$ cat config.mk
export PLATFORM = ihp-sg13g2
export DESIGN_NAME = pipe_fetch_ctrl_flat
export DESIGN_NICKNAME = d
export VERILOG_FILES = /design/src/rtl/pipe_fetch_ctrl_pkg.sv /design/src/rtl/pipe_fetch_ctrl_if.sv /design/src/rtl/pipe_fetch_ctrl_prio.sv /design/src/rtl/pipe_fetch_ctrl.sv /design/src/flat_wrapper.sv
export SDC_FILE = /design/constraint.sdc
export NUM_CORES = 1
export LEC_CHECK = 0
export BUFFER_PORTS_ARGS = -buffer_cell sg13g2_buf_4
export CAP_MARGIN = 30
export CORE_AREA = 18 18 81 84
export DETAILED_ROUTE_END_ITERATION = 7
export DIE_AREA = 0 0 99 102
export PLACE_DENSITY_LB_ADDON = 0.12
export SYNTH_ARGS = -nofsm -noshare
export SYNTH_HDL_FRONTEND = slang
export SYNTH_SLANG_ARGS = --single-unit
export TNS_END_PERCENT = 1
$ cat constraint.sdc
create_clock -name clk -period 0.9 [get_ports clk]
set_input_delay 0.045 -clock clk [delete_from_list [all_inputs] [get_ports clk]]
set_output_delay 0.045 -clock clk [all_outputs]
set_load 0.01 [all_outputs]
$ cat src/rtl/pipe_fetch_ctrl_pkg.sv
`default_nettype none
// +----------------------------------------------------------------------+
// | fetch_ctrl_pkg : shared encodings for the fetch sequencing control   |
// | Rev 1.0                                                              |
// +----------------------------------------------------------------------+
package fetch_ctrl_pkg;

   // Numeric order is the redirect priority, so merging is a plain compare.
   typedef enum logic [1:0] {
      SRC_NONE = 2'd0,
      SRC_MISP = 2'd1,
      SRC_ERET = 2'd2,
      SRC_EXC  = 2'd3
   } src_e;

   localparam logic [1:0] SELPC_NPC = 2'b00;
   localparam logic [1:0] SELPC_EPC = 2'b01;
   localparam logic [1:0] SELPC_EXC = 2'b10;

   typedef enum logic [1:0] {
      ST_BOOT  = 2'd0,
      ST_FETCH = 2'd1,
      ST_REDIR = 2'd2
   } state_e;

   function automatic src_e src_max(input src_e a, input src_e b);
      return (a > b) ? a : b;
   endfunction

endpackage
`default_nettype wire

$ cat src/rtl/pipe_fetch_ctrl_if.sv
`default_nettype none
// +----------------------------------------------------------------------+
// | pipe_fetch_ctrl_if : hazard/redirect inputs, imem handshake, PC-mux  |
// | Rev 1.0                                                              |
// +----------------------------------------------------------------------+
interface pipe_fetch_ctrl_if;
   logic       stall;
   logic       exc_req;
   logic       eret;
   logic       pre_fch_wrong;
   logic       imem_ready;
   logic       imem_req;
   logic [1:0] selpc;
   logic       sel_refetch;
   logic       pc_we;
   logic       if_valid;
   logic       flush_if;
   logic       exc_ack;
   logic       ifetch_err;

   modport master (
      output stall, exc_req, eret, pre_fch_wrong, imem_ready,
      input  imem_req, selpc, sel_refetch, pc_we, if_valid, flush_if, exc_ack, ifetch_err
   );

   modport slave (
      input  stall, exc_req, eret, pre_fch_wrong, imem_ready,
      output imem_req, selpc, sel_refetch, pc_we, if_valid, flush_if, exc_ack, ifetch_err
   );
endinterface
`default_nettype wire

$ cat src/rtl/pipe_fetch_ctrl_prio.sv
`default_nettype none
// +----------------------------------------------------------------------+
// | redirect_prio_latch : one-deep pending redirect source, priority-merged|
// | Rev 1.0                                                              |
// +----------------------------------------------------------------------+
module redirect_prio_latch
   import fetch_ctrl_pkg::*;
(
   input  wire logic clk,
   input  wire logic rst,
   input  wire logic exc_req_i,
   input  wire logic eret_i,
   input  wire logic misp_i,
   input  wire logic take_i,
   output src_e      eff_src_o
);

   src_e pend_q;
   src_e pend_d;
   src_e evt;

   always_comb begin
      evt = SRC_NONE;
      if (exc_req_i)   evt = SRC_EXC;
      else if (eret_i) evt = SRC_ERET;
      else if (misp_i) evt = SRC_MISP;
   end

   assign eff_src_o = src_max(pend_q, evt);

   // Merging with the current pending value drops any lower-priority arrival.
   always_comb begin
      pend_d = eff_src_o;
      if (take_i) pend_d = SRC_NONE;
   end

   always_ff @(posedge clk or posedge rst) begin
      if (rst) pend_q <= SRC_NONE;
      else     pend_q <= pend_d;
   end

endmodule
`default_nettype wire

$ cat src/rtl/pipe_fetch_ctrl.sv
`default_nettype none
// +----------------------------------------------------------------------+
// | pipe_fetch_ctrl : fetch PC-select sequencing, imem handshake, squash |
// | Optional FETCH_CTRL_PERF_EN adds misp_cnt / wait_cnt counters.       |
// | Rev 1.0                                                              |
// +----------------------------------------------------------------------+
module pipe_fetch_ctrl
   import fetch_ctrl_pkg::*;
#(
   parameter int BOOT_CYCLES = 2,
   parameter int TIMEOUT     = 16
)(
   input  wire logic        clk,
   input  wire logic        rst,
   pipe_fetch_ctrl_if.slave bus
`ifdef FETCH_CTRL_PERF_EN
   ,
   output logic [31:0]      misp_cnt,
   output logic [31:0]      wait_cnt
`endif
);

   localparam logic [3:0] BOOT_LAST = 4'(BOOT_CYCLES - 1);
   localparam logic [7:0] TMO_LAST  = 8'(TIMEOUT - 1);

   state_e     state_q, state_d;
   logic [3:0] boot_q, boot_d;
   logic [7:0] tmo_q, tmo_d;
   src_e       eff_src;
   logic       take;
   logic       misp_taken;

   logic       imem_req, sel_refetch, pc_we, if_valid, flush_if, exc_ack, ifetch_err;
   logic [1:0] selpc;

   redirect_prio_latch u_prio (
      .clk       (clk),
      .rst       (rst),
      .exc_req_i (bus.exc_req),
      .eret_i    (bus.eret),
      .misp_i    (bus.pre_fch_wrong),
      .take_i    (take),
      .eff_src_o (eff_src)
   );

   always_ff @(posedge clk or posedge rst) begin
      if (rst) begin
         state_q <= ST_BOOT;
         boot_q  <= '0;
         tmo_q   <= '0;
      end else begin
         state_q <= state_d;
         boot_q  <= boot_d;
         tmo_q   <= tmo_d;
      end
   end

   always_comb begin
      state_d     = state_q;
      boot_d      = boot_q;
      tmo_d       = '0;
      take        = 1'b0;
      misp_taken  = 1'b0;
      imem_req    = 1'b0;
      selpc       = SELPC_NPC;
      sel_refetch = 1'b0;
      pc_we       = 1'b0;
      if_valid    = 1'b0;
      flush_if    = 1'b0;
      exc_ack     = 1'b0;
      ifetch_err  = 1'b0;

      case (state_q)
         ST_BOOT: begin
            boot_d = boot_q + 4'd1;
            if (boot_q == BOOT_LAST) begin
               state_d = ST_FETCH;
               boot_d  = '0;
            end
         end

         ST_FETCH: begin
            imem_req = 1'b1;
            if (bus.imem_ready) begin
               if (eff_src != SRC_NONE) begin
                  // Redirect wins over stall; the returned word is squashed.
                  take     = 1'b1;
                  pc_we    = 1'b1;
                  flush_if = 1'b1;
                  state_d  = ST_REDIR;
                  case (eff_src)
                     SRC_EXC: begin
                        selpc   = SELPC_EXC;
                        exc_ack = 1'b1;
                     end
                     SRC_ERET: selpc = SELPC_EPC;
                     default: begin
                        sel_refetch = 1'b1;
                        misp_taken  = 1'b1;
                     end
                  endcase
               end else if (!bus.stall) begin
                  pc_we    = 1'b1;
                  if_valid = 1'b1;
               end
            end else if (tmo_q == TMO_LAST) begin
               // Abandon the hung fetch and vector straight to the exception base.
               take       = 1'b1;
               ifetch_err = 1'b1;
               pc_we      = 1'b1;
               selpc      = SELPC_EXC;
               flush_if   = 1'b1;
               exc_ack    = 1'b1;
               state_d    = ST_REDIR;
            end else begin
               tmo_d = tmo_q + 8'd1;
            end
         end

         ST_REDIR: begin
            flush_if = 1'b1;
            state_d  = ST_FETCH;
         end

         default: state_d = ST_BOOT;
      endcase
   end

   assign bus.imem_req    = imem_req;
   assign bus.selpc       = selpc;
   assign bus.sel_refetch = sel_refetch;
   assign bus.pc_we       = pc_we;
   assign bus.if_valid    = if_valid;
   assign bus.flush_if    = flush_if;
   assign bus.exc_ack     = exc_ack;
   assign bus.ifetch_err  = ifetch_err;

`ifdef FETCH_CTRL_PERF_EN
   logic [31:0] misp_cnt_q, misp_cnt_d;
   logic [31:0] wait_cnt_q, wait_cnt_d;

   always_comb begin
      misp_cnt_d = misp_cnt_q;
      wait_cnt_d = wait_cnt_q;
      if (misp_taken && (misp_cnt_q != 32'hFFFF_FFFF))
         misp_cnt_d = misp_cnt_q + 32'd1;
      if ((state_q == ST_FETCH) && !bus.imem_ready && (wait_cnt_q != 32'hFFFF_FFFF))
         wait_cnt_d = wait_cnt_q + 32'd1;
   end

   always_ff @(posedge clk or posedge rst) begin
      if (rst) begin
         misp_cnt_q <= '0;
         wait_cnt_q <= '0;
      end else begin
         misp_cnt_q <= misp_cnt_d;
         wait_cnt_q <= wait_cnt_d;
      end
   end

   assign misp_cnt = misp_cnt_q;
   assign wait_cnt = wait_cnt_q;
`endif

endmodule
`default_nettype wire

$ cat src/flat_wrapper.sv
// flat-port wrapper written by rule: the top's interface ports become plain ports
module pipe_fetch_ctrl_flat import fetch_ctrl_pkg::*;
#(
   parameter int BOOT_CYCLES = 2,
   parameter int TIMEOUT     = 16
)
  (clk, rst, bus_stall, bus_exc_req, bus_eret, bus_pre_fch_wrong, bus_imem_ready, bus_imem_req, bus_selpc, bus_sel_refetch, bus_pc_we, bus_if_valid, bus_flush_if, bus_exc_ack, bus_ifetch_err);
  pipe_fetch_ctrl_if bus_i ();
  input  wire logic clk;
  input  wire logic rst;
  input wire logic [$bits(bus_i.stall)-1:0] bus_stall;
  input wire logic [$bits(bus_i.exc_req)-1:0] bus_exc_req;
  input wire logic [$bits(bus_i.eret)-1:0] bus_eret;
  input wire logic [$bits(bus_i.pre_fch_wrong)-1:0] bus_pre_fch_wrong;
  input wire logic [$bits(bus_i.imem_ready)-1:0] bus_imem_ready;
  output wire logic [$bits(bus_i.imem_req)-1:0] bus_imem_req;
  output wire logic [$bits(bus_i.selpc)-1:0] bus_selpc;
  output wire logic [$bits(bus_i.sel_refetch)-1:0] bus_sel_refetch;
  output wire logic [$bits(bus_i.pc_we)-1:0] bus_pc_we;
  output wire logic [$bits(bus_i.if_valid)-1:0] bus_if_valid;
  output wire logic [$bits(bus_i.flush_if)-1:0] bus_flush_if;
  output wire logic [$bits(bus_i.exc_ack)-1:0] bus_exc_ack;
  output wire logic [$bits(bus_i.ifetch_err)-1:0] bus_ifetch_err;
  assign bus_i.stall = bus_stall;
  assign bus_i.exc_req = bus_exc_req;
  assign bus_i.eret = bus_eret;
  assign bus_i.pre_fch_wrong = bus_pre_fch_wrong;
  assign bus_i.imem_ready = bus_imem_ready;
  assign bus_imem_req = bus_i.imem_req;
  assign bus_selpc = bus_i.selpc;
  assign bus_sel_refetch = bus_i.sel_refetch;
  assign bus_pc_we = bus_i.pc_we;
  assign bus_if_valid = bus_i.if_valid;
  assign bus_flush_if = bus_i.flush_if;
  assign bus_exc_ack = bus_i.exc_ack;
  assign bus_ifetch_err = bus_i.ifetch_err;
  pipe_fetch_ctrl #(.BOOT_CYCLES(BOOT_CYCLES), .TIMEOUT(TIMEOUT)) u_core (.clk(clk), .rst(rst), .bus(bus_i));
endmodule
$ cat ihp-sg13g2_excerpts/config.mk
# Some lines of ihp-sg13g2/config.mk
# The design's config.mk overrides what is set with ?=.
export DONT_USE_CELLS += \
sg13g2_lgcp_1 \
sg13g2_sighold \
sg13g2_slgcp_1 \
sg13g2_dfrbp_2
export MIN_ROUTING_LAYER    ?= Metal2
export MAX_ROUTING_LAYER    ?= Metal5
$ cat ihp-sg13g2_excerpts/tech.lef
# Some lines of ihp-sg13g2/lef/sg13g2_tech.lef
LAYER Metal2
  TYPE ROUTING ;
  DIRECTION VERTICAL ;
  PITCH 0.48 ;
  WIDTH 0.20 ;
END Metal2
LAYER Metal3
  TYPE ROUTING ;
  DIRECTION HORIZONTAL ;
  PITCH 0.42 ;
  WIDTH 0.20 ;
END Metal3
LAYER Metal4
  TYPE ROUTING ;
  DIRECTION VERTICAL ;
  PITCH 0.48 ;
  WIDTH 0.20 ;
END Metal4
LAYER Metal5
  TYPE ROUTING ;
  DIRECTION HORIZONTAL ;
  PITCH 0.42 ;
  WIDTH 0.20 ;
END Metal5
# Some lines of ihp-sg13g2/lef/sg13g2_stdcell.lef
SITE CoreSite
  CLASS CORE ;
  SIZE 0.48 BY 3.78 ;
END CoreSite
$ cat ihp-sg13g2_excerpts/setRC.tcl
# Some lines of ihp-sg13g2/setRC.tcl
# Resistance in kohm and capacitance in pF, per um of wire. Final timing uses extracted values instead.
set_layer_rc -layer Metal2 -resistance 2.53519E-03 -capacitance 1.69121E-04
set_layer_rc -layer Metal3 -resistance 1.54329E-03 -capacitance 1.82832E-04
set_layer_rc -layer Metal4 -resistance 6.31424E-04 -capacitance 1.66454E-04
set_layer_rc -layer Metal5 -resistance 6.84051E-04 -capacitance 8.57431E-05
set_wire_rc -signal -resistance 2.07259E-03 -capacitance 1.73072E-04
set_wire_rc -clock -resistance 2.48603E-03 -capacitance 1.44812E-04
$ cat ihp-sg13g2_excerpts/cells.lib
/* Parts of the Liberty data used for synthesis and timing (excerpt, values as in the source).
   Cells: for some kinds of gate, the type with the most instances after synthesis of the first run.
   It also covers part of the worst setup path after synthesis of the first run. Delay tables are
   given for some arcs of that path. Other cells, attributes and tables are omitted. */
/* ihp-sg13g2/lib/sg13g2_stdcell_typ_1p20V_25C.lib */
library (sg13g2_stdcell_typ_1p20V_25C) {
  delay_model : table_lookup;
  capacitive_load_unit (1,pf);
  leakage_power_unit : "1pW";
  time_unit : "1ns";
  voltage_unit : "1V";
  input_threshold_pct_fall : 50;
  input_threshold_pct_rise : 50;
  nom_temperature : 25;
  nom_voltage : 1.2;
  output_threshold_pct_fall : 50;
  output_threshold_pct_rise : 50;
  slew_lower_threshold_pct_fall : 20;
  slew_lower_threshold_pct_rise : 20;
  slew_upper_threshold_pct_fall : 80;
  slew_upper_threshold_pct_rise : 80;
  operating_conditions (sg13g2_stdcell_typ_1p20V_25C) {
    process : 1;
    temperature : 25;
    voltage : 1.2;
  }
  lu_table_template (TIMING_DELAY_7x7ds1) {
    variable_1 : input_net_transition;
    variable_2 : total_output_net_capacitance;
  }
  cell (sg13g2_dfrbpq_1) {
    area : 48.9888;
    cell_leakage_power : 510.516;
    pin (Q) {
      direction : "output";
      function : "IQ";
      timing () {
        related_pin : "CLK";
        timing_sense : non_unate;
        timing_type : rising_edge;
        cell_rise (TIMING_DELAY_7x7ds1) {
          index_1 ("0.0186, 0.0966, 0.174, 0.3294, 0.6408, 1.263, 2.5074");
          index_2 ("0.001, 0.0234, 0.039, 0.0648, 0.108, 0.18, 0.3");
          values ( \
            "0.156312, 0.221556, 0.264872, 0.336742, 0.456284, 0.655461, 0.98727", \
            "0.193883, 0.259702, 0.303134, 0.374646, 0.494267, 0.693571, 1.02603", \
            "0.219552, 0.28525, 0.328671, 0.400172, 0.519756, 0.718981, 1.05283", \
            "0.258003, 0.323679, 0.367198, 0.438686, 0.558207, 0.75734, 1.0894", \
            "0.313349, 0.378983, 0.422406, 0.494019, 0.613563, 0.812697, 1.14462", \
            "0.389671, 0.455303, 0.498808, 0.570266, 0.689911, 0.889149, 1.22102", \
            "0.492522, 0.55849, 0.601935, 0.673454, 0.793027, 0.992345, 1.32417" \
          );
        }
      }
    }
    pin (CLK) {
      direction : "input";
      capacitance : 0.00276968;
    }
    pin (D) {
      direction : "input";
      capacitance : 0.00141962;
    }
    pin (RESET_B) {
      direction : "input";
      capacitance : 0.00508666;
    }
    ff (IQ,IQN) {
      clear : "RESET_B'";
      clocked_on : "CLK";
      next_state : "D";
    }
  }
  cell (sg13g2_nand4_1) {
    area : 10.8864;
    pin (Y) {
      direction : "output";
      function : "!(A*B*C*D)";
      timing () {
        related_pin : "C";
        timing_sense : negative_unate;
        timing_type : combinational;
        cell_fall (TIMING_DELAY_7x7ds1) {
          index_1 ("0.0186, 0.0966, 0.174, 0.3294, 0.6408, 1.263, 2.5074");
          index_2 ("0.001, 0.0234, 0.039, 0.0648, 0.108, 0.18, 0.3");
          values ( \
            "0.0791897, 0.257114, 0.379621, 0.581898, 0.920276, 1.48483, 2.42468", \
            "0.10484, 0.287102, 0.410026, 0.612881, 0.951772, 1.51633, 2.45636", \
            "0.122763, 0.31317, 0.436788, 0.639716, 0.978718, 1.5433, 2.48382", \
            "0.149237, 0.359991, 0.487556, 0.692292, 1.03187, 1.59691, 2.53813", \
            "0.184844, 0.43981, 0.57861, 0.793643, 1.13878, 1.70466, 2.64554", \
            "0.231357, 0.56474, 0.728882, 0.968928, 1.3381, 1.91894, 2.86522", \
            "0.305536, 0.750595, 0.96008, 1.24848, 1.67121, 2.30329, 3.28792" \
          );
        }
      }
    }
    pin (A) {
      direction : "input";
      capacitance : 0.00287103;
    }
    pin (B) {
      direction : "input";
      capacitance : 0.00301034;
    }
    pin (C) {
      direction : "input";
      capacitance : 0.00302907;
    }
    pin (D) {
      direction : "input";
      capacitance : 0.00299934;
    }
  }
  cell (sg13g2_nor2_1) {
    area : 7.2576;
    cell_leakage_power : 82.9235;
    pin (Y) {
      direction : "output";
      function : "!(A+B)";
    }
    pin (A) {
      direction : "input";
      capacitance : 0.00304068;
    }
    pin (B) {
      direction : "input";
      capacitance : 0.00291906;
    }
  }
  cell (sg13g2_xor2_1) {
    area : 14.5152;
    cell_leakage_power : 184.817;
    pin (X) {
      direction : "output";
      function : "(A^B)";
    }
    pin (A) {
      direction : "input";
      capacitance : 0.00574527;
    }
    pin (B) {
      direction : "input";
      capacitance : 0.00513561;
    }
  }
}
# [Cells and area after synthesis of the first run, for the excerpt's cell types]
[synth_cell_usage] lib_cell="dfrbpq_1" n=16 area_um2=783.8
[synth_cell_usage] lib_cell="nor2_1" n=16 area_um2=116.1
[synth_cell_usage] lib_cell="xor2_1" n=6 area_um2=87.1
[synth_cell_usage] lib_cell="nand4_1" n=3 area_um2=32.7
[synth_cell_usage] lib_cell="other types (20)" n=47 area_um2=480.8
[synth_cell_usage] lib_cell="all cells" n=88 area_um2=1500.5

# [Slew, load and delay along the worst setup path after synthesis of the first run]
# OpenSTA, ideal clock, no wires.
[synth_path_start] kind="register to register" launch_clk_at_ns=0.0000
[synth_path_arcs] lib_cell="dfrbpq_1" arc="CLK -> Q" edge_in_out="rise -> rise" in_slew_ns=0.0000 load_pF=0.0169 cell_delay_ns=0.1935
[synth_path_arcs] lib_cell="and4_1" arc="D -> X" edge_in_out="rise -> rise" in_slew_ns=0.0781 load_pF=0.0087 cell_delay_ns=0.1896
[synth_path_arcs] lib_cell="buf_8" arc="A -> X" edge_in_out="rise -> rise" in_slew_ns=0.0608 load_pF=0.0214 cell_delay_ns=0.0844
[synth_path_arcs] lib_cell="nand4_1" arc="C -> Y" edge_in_out="rise -> fall" in_slew_ns=0.0261 load_pF=0.0090 cell_delay_ns=0.1458
[synth_path_arcs] lib_cell="inv_1" arc="A -> Y" edge_in_out="fall -> rise" in_slew_ns=0.1396 load_pF=0.0155 cell_delay_ns=0.1104
[synth_path_arcs] lib_cell="nor3_1" arc="B -> Y" edge_in_out="rise -> fall" in_slew_ns=0.0904 load_pF=0.0014 cell_delay_ns=0.0546
[synth_capture] arrival_time_ns=0.7782 required_ns=0.7740 slack_ns=-0.0042

==> results of run 1 <==
==> power by group <==
part | internal (uW) | switching (uW)
sequential | 1120 | 58.5
clock | 110 | 147
combinational | 265 | 229
total | 1490 | 435
==> through the flow <==
stage | util [%] | cells | setup TNS [ps]
after floorplan | - | 88 | 0
after global placement | 45.4 | 119 | -35.0
after detailed placement | 45.4 | 119 | -8.37
after CTS | 47.3 | 127 | -1200
after global routing | 47.6 | 127 | -2680
final | 47.6 | 127 | -1090
==> state kept, by name, indices dropped and copies added, names as in the netlist <==
| signal | flops |
|---|---|
| u_core.boot_q | 4 |
| u_core.tmo_q | 8 |
| u_core.u_prio.pend_q | 2 |
| u_core.state_q | 2 |
==> final cells by class <==
cell class | count | area [um^2] | share of cell area (%)
Inverter | 5 | 27.2 | 1.43
Clock buffer | 5 | 45.4 | 2.38
Sequential cell | 16 | 789 | 41.3
Multi-Input combinational cell | 65 | 670 | 35.1
Timing Repair Buffer | 36 | 377 | 19.8
==> worst max-delay path: cells and delay by family, from the launching register on <==
| kind | cells | cell delay (ps) |
|---|---|---|
| AOI/OAI and AO/OA | 1 | 60 |
| buffers and inverters | 2 | 250 |
| DFF | 1 | 190 |
| and+or+nand+nor | 2 | 360 |
==> routing by layer <==
| metal | up-vias | global-route usage, % | wire, um |
|---|---|---|---|
| Metal3 | 4 | 5.57 | 898 |
| Metal2 | 277 | 10.2 | 1500 |
| Metal4 | 0 | 0 | 16 |
| Metal5 | - | 0 | 0 |
| Metal1 | 382 | - | - |
==> path summary, 6_finish.rpt <==
check | cells after the start | end
setup / recovery | 5 | bus_exc_ack
hold / removal | 3 | u_core.u_prio.pend_q[0]$_DFF_PP0_
setup reg to reg | 7 | u_core.tmo_q[7]$_DFF_PP0_
hold reg to reg | 1 | u_core.boot_q[3]$_DFFE_PP0P_
max in group asynchronous | 3 | u_core.tmo_q[4]$_DFF_PP0_
min in group asynchronous | 3 | u_core.tmo_q[3]$_DFF_PP0_
==> cells in the final DEF (no fill, tap or decap), drive strengths merged, types with 2 or more instances in the layout <==
| master | count |
|---|---|
| nand2 | 6 |
| xnor2 | 3 |
| nor2 | 16 |
| buf | 41 |
| dfrbpq | 16 |
| o21ai | 4 |
| nand2b | 4 |
| mux2 | 2 |
| and2 | 2 |
| xor2 | 6 |
| inv | 5 |
| nor2b | 4 |
| and4 | 2 |
| nand4 | 3 |
| nor3 | 2 |
| nand3 | 3 |
| a21oi | 4 |
==> what timing repair did <==
item	4_1_cts	5_1_grt
setup endpoints to repair	9	16
pin swaps	4	2
setup buffers	3	0
resized for setup	4	5
hold endpoints to repair	0	0
==> cells by family (layout without fill, tap and decap cells) <==
logic type      after synthesis  after routing  share of synthesized area (%)
compound gates                8              8                           4.84
xor+xnor                      9              9                           8.71
flops                        16             16                           52.2
simple gates                 46             46                           27.8
mux                           2              2                           2.54
buf+inv                       7             46                           3.87
==> results.md, run 1 <==
### Place
- **DP Area** 1820 um^2
- **number of input and output port buffers inserted** 15
- **Routability Congestion** 0.451
- **worst slack after detailed placement** -8.37 ps
- **half-perimeter wire length after placement** 1.95 mm

### Critical path
- **Setup crit start** u_core.tmo_q[6]$_DFF_PP0_
- **signal arrival time at the worst endpoint** 1040 ps
- **Worst setup EP type** output port
- **Cell Chain, Critical Path** nor4_2 -> nand4_1 -> buf_1 -> o21ai_1 -> buf_4
- **CP startpoint kind** flop
- **worst setup path class** reg2out
- **required time reported for the critical path endpoint** 850 ps
- **worst-path fanout max** 3
- **delay of the slowest critical-path stage** 190 ps
- **worst r2r src** u_core.tmo_q[0]$_DFF_PP0_
- **setup slack of the most critical reg-to-reg path** -100 ps
- **library cell contributing the largest single delay on the critical path** sg13g2_dfrbpq_2

### Global routing
- **initial antenna violation count** 0
- **largest net degree at the start of global routing** 9
- **Tot GR Track Use** 3.82%
- **wire length of the first global-routing pass** 4.09 mm
- **via count of the first global-routing pass** 692
- **grt ovf** 0

### Timing
- **transition at the pin with the smallest max-transition slack** 226 ps
- **RSZ-0062 raised after global routing** yes
- **fin. max-slew vios** 0
- **Finish-stage setup viols** 11
- **part of the cycle the worst path needs** 120%
- **crit path setup slack, layout** -181 ps
- **tightest hold margin** 52.5 ps
- **final critical path time including I/O delays and setup** 1080 ps
- **Final Skew** 7.85 ps
- **relative max-transition margin** 91.0%
- **maximum clock rate** 0.925 GHz
- **max-fanout violation count** 0
- **count of final hold-check violations** 0

### Clock network
- **hold buffer count at CTS** 0
- **Worst-Skew Late Latency** 180 ps
- **H-tree Lvls** 2
- **clock transition at the registers of the reported paths** 50 ps
- **CTS tree** built
- **Longest Clk Path Bufs** 2
- **CTS buffer count** 5
- **clock sink count** 16
- **Root Buffer Master** sg13g2_buf_2

### Synthesis
- **per-instance average area after synthesis** 17.1 um^2
- **fraction of the yosys area taken by sequential cells** 52.2%
- **commonest cells in the synthesized netlist** sg13g2_dfrbpq_1 (16), sg13g2_nor2_1 (16), sg13g2_nand2_1 (6), sg13g2_xor2_1 (6), sg13g2_inv_1 (5)
- **top-area cell type share of the netlist area** 52.2%
- **number of instances in the synthesized netlist** 88
- **flip-flop and latch count after synthesis** 16
- **top cells by area in the synthesized netlist** sg13g2_dfrbpq_1 (52%), sg13g2_nor2_1 (7.7%), sg13g2_xor2_1 (5.8%)
- **most used flip-flop cell after synthesis** sg13g2_dfrbpq_1
- **Post-Synthesis Cell Area** 1500 um^2
- **largest area contributor in the synthesized netlist** sg13g2_dfrbpq_1
- **Yosys Warn Count** 1
- **post-synthesis cell type count** 24
- **number of nets in the synthesized netlist** 95

### Drt
- **detailed-route vias per instance** 5.22
- **routed wirelength normalized by instance count** 19.0 um
- **remaining antenna violation count after routing** 0
- **first drt pass iteration count** 4
- **total DRC errors in the routed layout** 0
- **total number of vias** 663
- **total wire length** 2.41 mm
- **Iteration-0 DRC Markers** 32

### Power
- **Power, Total** 1930 uW
- **P per Cell Area** 1010 nW/um^2
- **IR drop worst, VDD** 6.43 mV
- **static leakage power** 0.140 uW

### Worst hold path
- **HP Class** in2reg
- **worst hold start** bus_exc_req

### Cells and area
- **summed area of non-filler cells in the final layout** 1910 um^2
- **antenna diode count** 0
- **P&R area growth vs syn** 27.2%
- **nets** 136
- **ratio of cells with drive above 1 in the final layout** 26.0%
- **count of filler cells inserted in the layout** 247

### Floorplanning
- **Initial Utilization** 37.4%
- **die extent in x** 99 um
- **die height** 102 um
- **std cell rows** 17
- **num tapcells** 0
- **number of top-level pins** 16
- **die area** 10100 um^2
- **placeable core region** 4010 um^2

### Run
- **max_cap viols** 0

### Outcome
- **result of the run** finished with violations
- **violated checks** setup timing

(Power assumes the default switching activity.)
==> run 2: changes to the inputs <==
Clock period 0.9 ns to 1.1 ns, I/O delays scaled along.
==> results.md, run 2 (synthesis gave the netlist of run 1 again) <==
### Drt
- **total DRC errors in the routed layout** 0, unchanged
- **routed wirelength normalized by instance count** 20.3 um, was 19.0 um
- **detailed-route vias per instance** 5.41, was 5.22
- **first drt pass iteration count** 3, was 4
- **Iteration-0 DRC Markers** 36, was 32
- **total wire length** 2.38 mm, was 2.41 mm
- **remaining antenna violation count after routing** 0, unchanged
- **total number of vias** 633, was 663

### Global routing
- **Tot GR Track Use** 3.90%, was 3.82%
- **largest net degree at the start of global routing** 9, unchanged
- **initial antenna violation count** 0, unchanged
- **via count of the first global-routing pass** 678, was 692
- **wire length of the first global-routing pass** 4.13 mm, was 4.09 mm
- **grt ovf** 0, unchanged

### Outcome
- **result of the run** finished with violations, unchanged
- **violated checks** setup timing, unchanged

### Worst hold path
- **HP Class** in2reg, unchanged

### Critical path
- **signal arrival time at the worst endpoint** 1060 ps, was 1040 ps
- **worst-path fanout max** 3, unchanged
- **worst setup path class** reg2out, unchanged
- **required time reported for the critical path endpoint** 1040 ps, was 850 ps
- **CP startpoint kind** flop, unchanged
- **Worst setup EP type** output port, unchanged

### Timing
- **max-fanout violation count** 0, unchanged
- **count of final hold-check violations** 0, unchanged
- **transition at the pin with the smallest max-transition slack** 227 ps, was 226 ps
- **final critical path time including I/O delays and setup** 1110 ps
- **RSZ-0062 raised after global routing** yes, unchanged
- **maximum clock rate** 0.900 GHz
- **Finish-stage setup viols** 2, was 11
- **relative max-transition margin** 90.9%, was 91.0%
- **fin. max-slew vios** 0, unchanged
- **Final Skew** 6.68 ps, was 7.85 ps
- **part of the cycle the worst path needs** 101%
- **crit path setup slack, layout** -11.5 ps, was -181 ps

### Clock network
- **hold buffer count at CTS** 0, unchanged
- **Worst-Skew Late Latency** 180 ps, about the same
- **clock sink count** 16, unchanged
- **H-tree Lvls** 2, unchanged
- **CTS tree** built, unchanged
- **clock transition at the registers of the reported paths** 50 ps, about the same
- **CTS buffer count** 5, unchanged
- **Root Buffer Master** sg13g2_buf_2, unchanged
- **Longest Clk Path Bufs** 2, unchanged

### Cells and area
- **Reg area** 798 um^2, was 789 um^2
- **antenna diode count** 0, unchanged
- **ratio of cells with drive above 1 in the final layout** 29.1%, was 26.0%
- **footprint of the multi-input gates** 673 um^2, was 670 um^2
- **final standard cell count with taps included and fillers excluded** 117, was 127
- **nets** 126, was 136
- **P&R area growth vs syn** 22.7%, was 27.2%
- **largest registers** u_core.tmo_q (8), u_core.boot_q (4), unchanged
- **count of filler cells inserted in the layout** 256, was 247
- **register with the highest flop count** u_core.tmo_q, unchanged
- **flip-flop count of the largest register after layout** 8, unchanged
- **final design utilization** 45.9%, was 47.6%
- **most frequent cells in the layout** sg13g2_nor2_1 (15), sg13g2_buf_4 (15), sg13g2_buf_1 (11), was sg13g2_buf_1 (17), sg13g2_buf_4 (15), sg13g2_nor2_1 (13), sg13g2_dfrbpq_1 (13), sg13g2_buf_2 (9)

### Floorplanning
- **die area** 10100 um^2, unchanged
- **number of top-level pins** 16, unchanged
- **num tapcells** 0, unchanged
- **Initial Utilization** 37.4%, unchanged
- **placeable core region** 4010 um^2, unchanged
- **die extent in x** 99 um, unchanged
- **std cell rows** 17, unchanged
- **die height** 102 um, unchanged

### Place
- **worst slack after detailed placement** 85.5 ps, was -8.37 ps
- **instance count after placement with tap cells included** 106, was 119
- **half-perimeter wire length after placement** 1.87 mm, was 1.95 mm
- **Routability Congestion** 0.436, was 0.451
- **number of input and output port buffers inserted** 15, unchanged

### Run
- **max_cap viols** 0, unchanged

### Power
- **IR drop worst, VDD** 7.23 mV, was 6.43 mV
- **P per Cell Area** 853 nW/um^2, was 1010 nW/um^2
- **static leakage power** 0.143 uW, was 0.140 uW

[run 2: cell count changes in the layout (fill, tap and decap cells not counted)]
cell	previous run	this run
sg13g2_buf_1	17	11
sg13g2_dfrbpq_1	13	8
sg13g2_dfrbpq_2	3	8
sg13g2_buf_2	9	5
sg13g2_nor2_1	13	15
sg13g2_nor2_2	3	1
sg13g2_nand2_1	6	5
sg13g2_nand2_2	0	1
sg13g2_nor3_1	2	1
sg13g2_nor3_2	0	1
[run 2: layer usage]
metal,track usage (%),routed length [um]
Metal2,10.7,1540
Metal3,5.43,840
Metal4,0,0
Metal5,0,0
[run 2: cell type report]
cell class / instances / share of cell area (%)
clock buffers: 5 / 2.46
inverters: 5 / 1.48
multi-input cells: 65 / 36.6
flip-flops and latches: 16 / 43.3
repair buffers: 26 / 16.2
[run 2: what timing repair did]
item | CTS | global route
pin swaps | 3 | 1
gates resized for setup | 4 | 7
setup buffers | 6 | 0
setup endpoints to repair | 5 | 7
[run 2: where the power goes]
| part | internal [uW] | switching, uW |
|---|---|---|
| clock | 89.7 | 123 |
| sequential | 921 | 57.2 |
| combinational | 202 | 177 |
[run 2: path summary, 6_finish.rpt]
| path | depth (start not counted) | end | slack [ps] | startpoint |
|---|---|---|---|---|
| setup / recovery | 5 | bus_exc_ack | -10 | u_core.tmo_q[0]$_DFF_PP0_ |
| hold / removal | 3 | u_core.u_prio.pend_q[0]$_DFF_PP0_ | 70 | bus_exc_req |
| setup reg to reg | 5 | u_core.tmo_q[7]$_DFF_PP0_ | 150 | u_core.tmo_q[0]$_DFF_PP0_ |
| hold reg to reg | 1 | u_core.boot_q[3]$_DFFE_PP0P_ | 290 | u_core.boot_q[3]$_DFFE_PP0P_ |
| max in group asynchronous | 3 | u_core.tmo_q[1]$_DFF_PP0_ | 680 | rst |
| min in group asynchronous | 2 | u_core.state_q[0]$_DFFE_PP0P_ | 130 | rst |
[run 2: critical path, stage by stage, from the launching register on]
cell and delay [ps]:
sg13g2_dfrbpq_2 190, sg13g2_and4_1 180, sg13g2_nand4_1 190, sg13g2_buf_1 120, sg13g2_o21ai_1 60, sg13g2_buf_4 140
[run 2: through the flow]
step	area, um^2	TNS [ps]	hold WS [ps]	total power [uW]
final	1840	-22.7	68.2	1570
after global routing	1840	-390	51.3	1650
after CTS	1820	-38.9	61.7	1580
after detailed placement	1720	0	262	1350
after global placement	1720	0	267	1350
after floorplan	1500	0	166	1190
==> run 3: changes to the inputs <==
Clock period 1.1 ns to 1.39 ns, I/O delays scaled along.
==> results.md, run 3 (synthesis gave the netlist of run 1 again) <==
### Critical path
- **CP startpoint kind** flop, unchanged
- **Worst setup EP type** output port, unchanged
- **delay of the slowest critical-path stage** 260 ps, was 190 ps
- **worst r2r src** u_core.tmo_q[0]$_DFF_PP0_, unchanged
- **critical path's top delay family** simple AND/OR/NAND/NOR gates, unchanged
- **setup slack of the most critical reg-to-reg path** 440 ps, was 150 ps
- **Setup crit start** u_core.tmo_q[0]$_DFF_PP0_, unchanged
- **worst-path fanout max** 7, was 3
- **Cell Chain, Critical Path** and4_2 -> nand4_1 -> buf_2 -> o21ai_1 -> nand2b_1 -> buf_4, was and4_1 -> nand4_1 -> buf_1 -> o21ai_1 -> buf_4
- **signal arrival time at the worst endpoint** 1160 ps, was 1060 ps
- **count of cell instances traversed by the critical path** 6, was 5
- **number of cell instances on the worst register-to-register path** 5, unchanged
- **required time reported for the critical path endpoint** 1320 ps, was 1040 ps
- **library cell contributing the largest single delay on the critical path** sg13g2_and4_2, was sg13g2_dfrbpq_2
- **endpoint of the worst setup timing path** bus_flush_if, was bus_exc_ack
- **critical register-to-register path endpoint** u_core.u_prio.pend_q[0]$_DFF_PP0_, was u_core.tmo_q[7]$_DFF_PP0_
- **worst setup path class** reg2out, unchanged
- **Bufs and invs on worst path** 2, unchanged

### Timing
- **final critical path time including I/O delays and setup** 1230 ps
- **transition at the pin with the smallest max-transition slack** 225 ps, was 227 ps
- **count of final hold-check violations** 0, unchanged
- **RSZ-0062 raised after global routing** no, was yes
- **Finish-stage setup viols** 0, was 2
- **tightest hold margin** 74.6 ps, was 68.2 ps
- **relative max-transition margin** 91.0%, was 90.9%
- **Final Skew** 2.80 ps, was 6.68 ps
- **fin. max-slew vios** 0, unchanged
- **part of the cycle the worst path needs** 88.2%
- **final setup TNS** 0 ps, was -22.7 ps
- **max-fanout violation count** 0, unchanged
- **maximum clock rate** 0.815 GHz

### Drt
- **detailed-route vias per instance** 5.68, was 5.41
- **routed length on Metal2** 1.40 mm, was 1.54 mm
- **total wire length** 2.35 mm, was 2.38 mm
- **remaining antenna violation count after routing** 0, unchanged
- **highest routing layer actually used** Metal4, was Metal3
- **routed wirelength normalized by instance count** 21.4 um, was 20.3 um
- **total number of vias** 625, was 633
- **DR WL Metal3** 927 um, was 840 um
- **Iteration-0 DRC Markers** 33, was 36
- **first drt pass iteration count** 5, was 3
- **Metal4 Wirelength** 26 um, was 0 um
- **total DRC errors in the routed layout** 0, unchanged

### Place
- **number of input and output port buffers inserted** 15, unchanged
- **half-perimeter wire length after placement** 1.82 mm, was 1.87 mm
- **Routability Congestion** 0.436, unchanged

### Clock network
- **clock transition at the registers of the reported paths** 50 ps, about the same
- **Worst-Skew Late Latency** 180 ps, about the same
- **H-tree Lvls** 2, unchanged
- **CTS tree** built, unchanged
- **Longest Clk Path Bufs** 2, unchanged
- **CTS buffer count** 5, unchanged
- **clock sink count** 16, unchanged
- **Root Buffer Master** sg13g2_buf_2, unchanged

### Cells and area
- **most frequent cells in the layout** sg13g2_nor2_1 (16), sg13g2_dfrbpq_1 (16), sg13g2_buf_4 (15), was sg13g2_nor2_1 (15), sg13g2_buf_4 (15), sg13g2_buf_1 (11)
- **largest registers** u_core.tmo_q (8), u_core.boot_q (4), unchanged
- **flip-flop count of the largest register after layout** 8, unchanged
- **nets** 119, was 126
- **register with the highest flop count** u_core.tmo_q, unchanged
- **count of filler cells inserted in the layout** 246, was 256
- **P&R area growth vs syn** 17.7%, was 22.7%
- **antenna diode count** 0, unchanged
- **ratio of cells with drive above 1 in the final layout** 22.7%, was 29.1%

### Floorplanning
- **die area** 10100 um^2, unchanged
- **num tapcells** 0, unchanged
- **std cell rows** 17, unchanged
- **number of top-level pins** 16, unchanged
- **die extent in x** 99 um, unchanged
- **placeable core region** 4010 um^2, unchanged
- **Initial Utilization** 37.4%, unchanged
- **die height** 102 um, unchanged

### Global routing
- **wire length of the first global-routing pass** 4.05 mm, was 4.13 mm
- **Tot GR Track Use** 3.79%, was 3.90%
- **via count of the first global-routing pass** 678, unchanged
- **grt ovf** 0, unchanged
- **largest net degree at the start of global routing** 9, unchanged
- **initial antenna violation count** 0, unchanged

### Power
- **Switching Share** 22.5%, was 22.8%
- **Power, Total** 1220 uW, was 1570 uW
- **power share of the clock group** 13.5%, was 13.6%
- **P per Cell Area** 691 nW/um^2, was 853 nW/um^2
- **combinational share of power** 22.9%, was 24.1%
- **static leakage power** 0.149 uW, was 0.143 uW
- **IR drop worst, VDD** 5.52 mV, was 7.23 mV
- **internal power** 945 uW, was 1210 uW
- **share of total power in sequential cells** 63.5%, was 62.3%
- **NetSw** 274 uW, was 357 uW

### Outcome
- **result of the run** complete, no violations, was finished with violations

### Run
- **max_cap viols** 0, unchanged

### Worst hold path
- **HP Class** in2reg, unchanged

run 3: repair_timing:
item,in CTS,in global routing
setup buffers,0,1
resized for setup,0,1
hold buffers,0,0
setup endpoints to repair,0,5
run 3: worst reg2reg max path, stage by stage, from the launching register on:
cell and delay [ps]:
sg13g2_dfrbpq_1 230, sg13g2_and4_2 260, sg13g2_nand4_1 100, sg13g2_buf_2 110, sg13g2_o21ai_1 70, sg13g2_a21oi_1 60
run 3: final cells by class:
cell class | count | area [um^2] | share of cell area (%)
repair buffers | 19 | 249 | 14.1
flip-flops and latches | 16 | 784 | 44.4
inverters | 5 | 27.2 | 1.54
clock buffers | 5 | 45.4 | 2.57
multi-input cells | 65 | 660 | 37.4
run 3: per-layer routing:
layer / global-route usage (%) / up-vias
Metal5: 0 / -
Metal4: 0 / 0
Metal3: 6.02 / 5
Metal2: 9.45 / 274
Metal1: - / 346
run 3: power groups by stage:
stage	Sequential, uW	Combinational, uW	Clock [uW]
floorplan	768	176	0
global placement	779	287	0
detailed placement	786	283	0
CTS	775	286	173
global route	783	315	195
finish	775	280	165
run 3: metrics by stage:
stage	cells	utilization, %	instance area [um^2]	setup slack [ps]
after global placement	104	42.6	1710	348
final	110	44.0	1770	164
after detailed placement	104	42.6	1710	325
after floorplan	88	-	1500	466
after global routing	110	44.0	1770	17.3
after CTS	109	43.8	1750	106
run 3: worst min path at each step:
stage,from,end,slack (ps),cells after the start
detailed placement,bus_exc_req,u_core.u_prio.pend_q[0]$_DFF_PP0_,260,3
global placement,u_core.boot_q[3]$_DFFE_PP0P_,u_core.boot_q[3]$_DFFE_PP0P_,270,1
global route,bus_exc_req,u_core.u_prio.pend_q[0]$_DFF_PP0_,60,3
CTS,bus_exc_req,u_core.u_prio.pend_q[0]$_DFF_PP0_,70,3
finish,bus_exc_req,u_core.u_prio.pend_q[0]$_DFF_PP0_,70,3
floorplan,bus_exc_req,u_core.u_prio.pend_q[0]$_DFF_PP0_,180,2
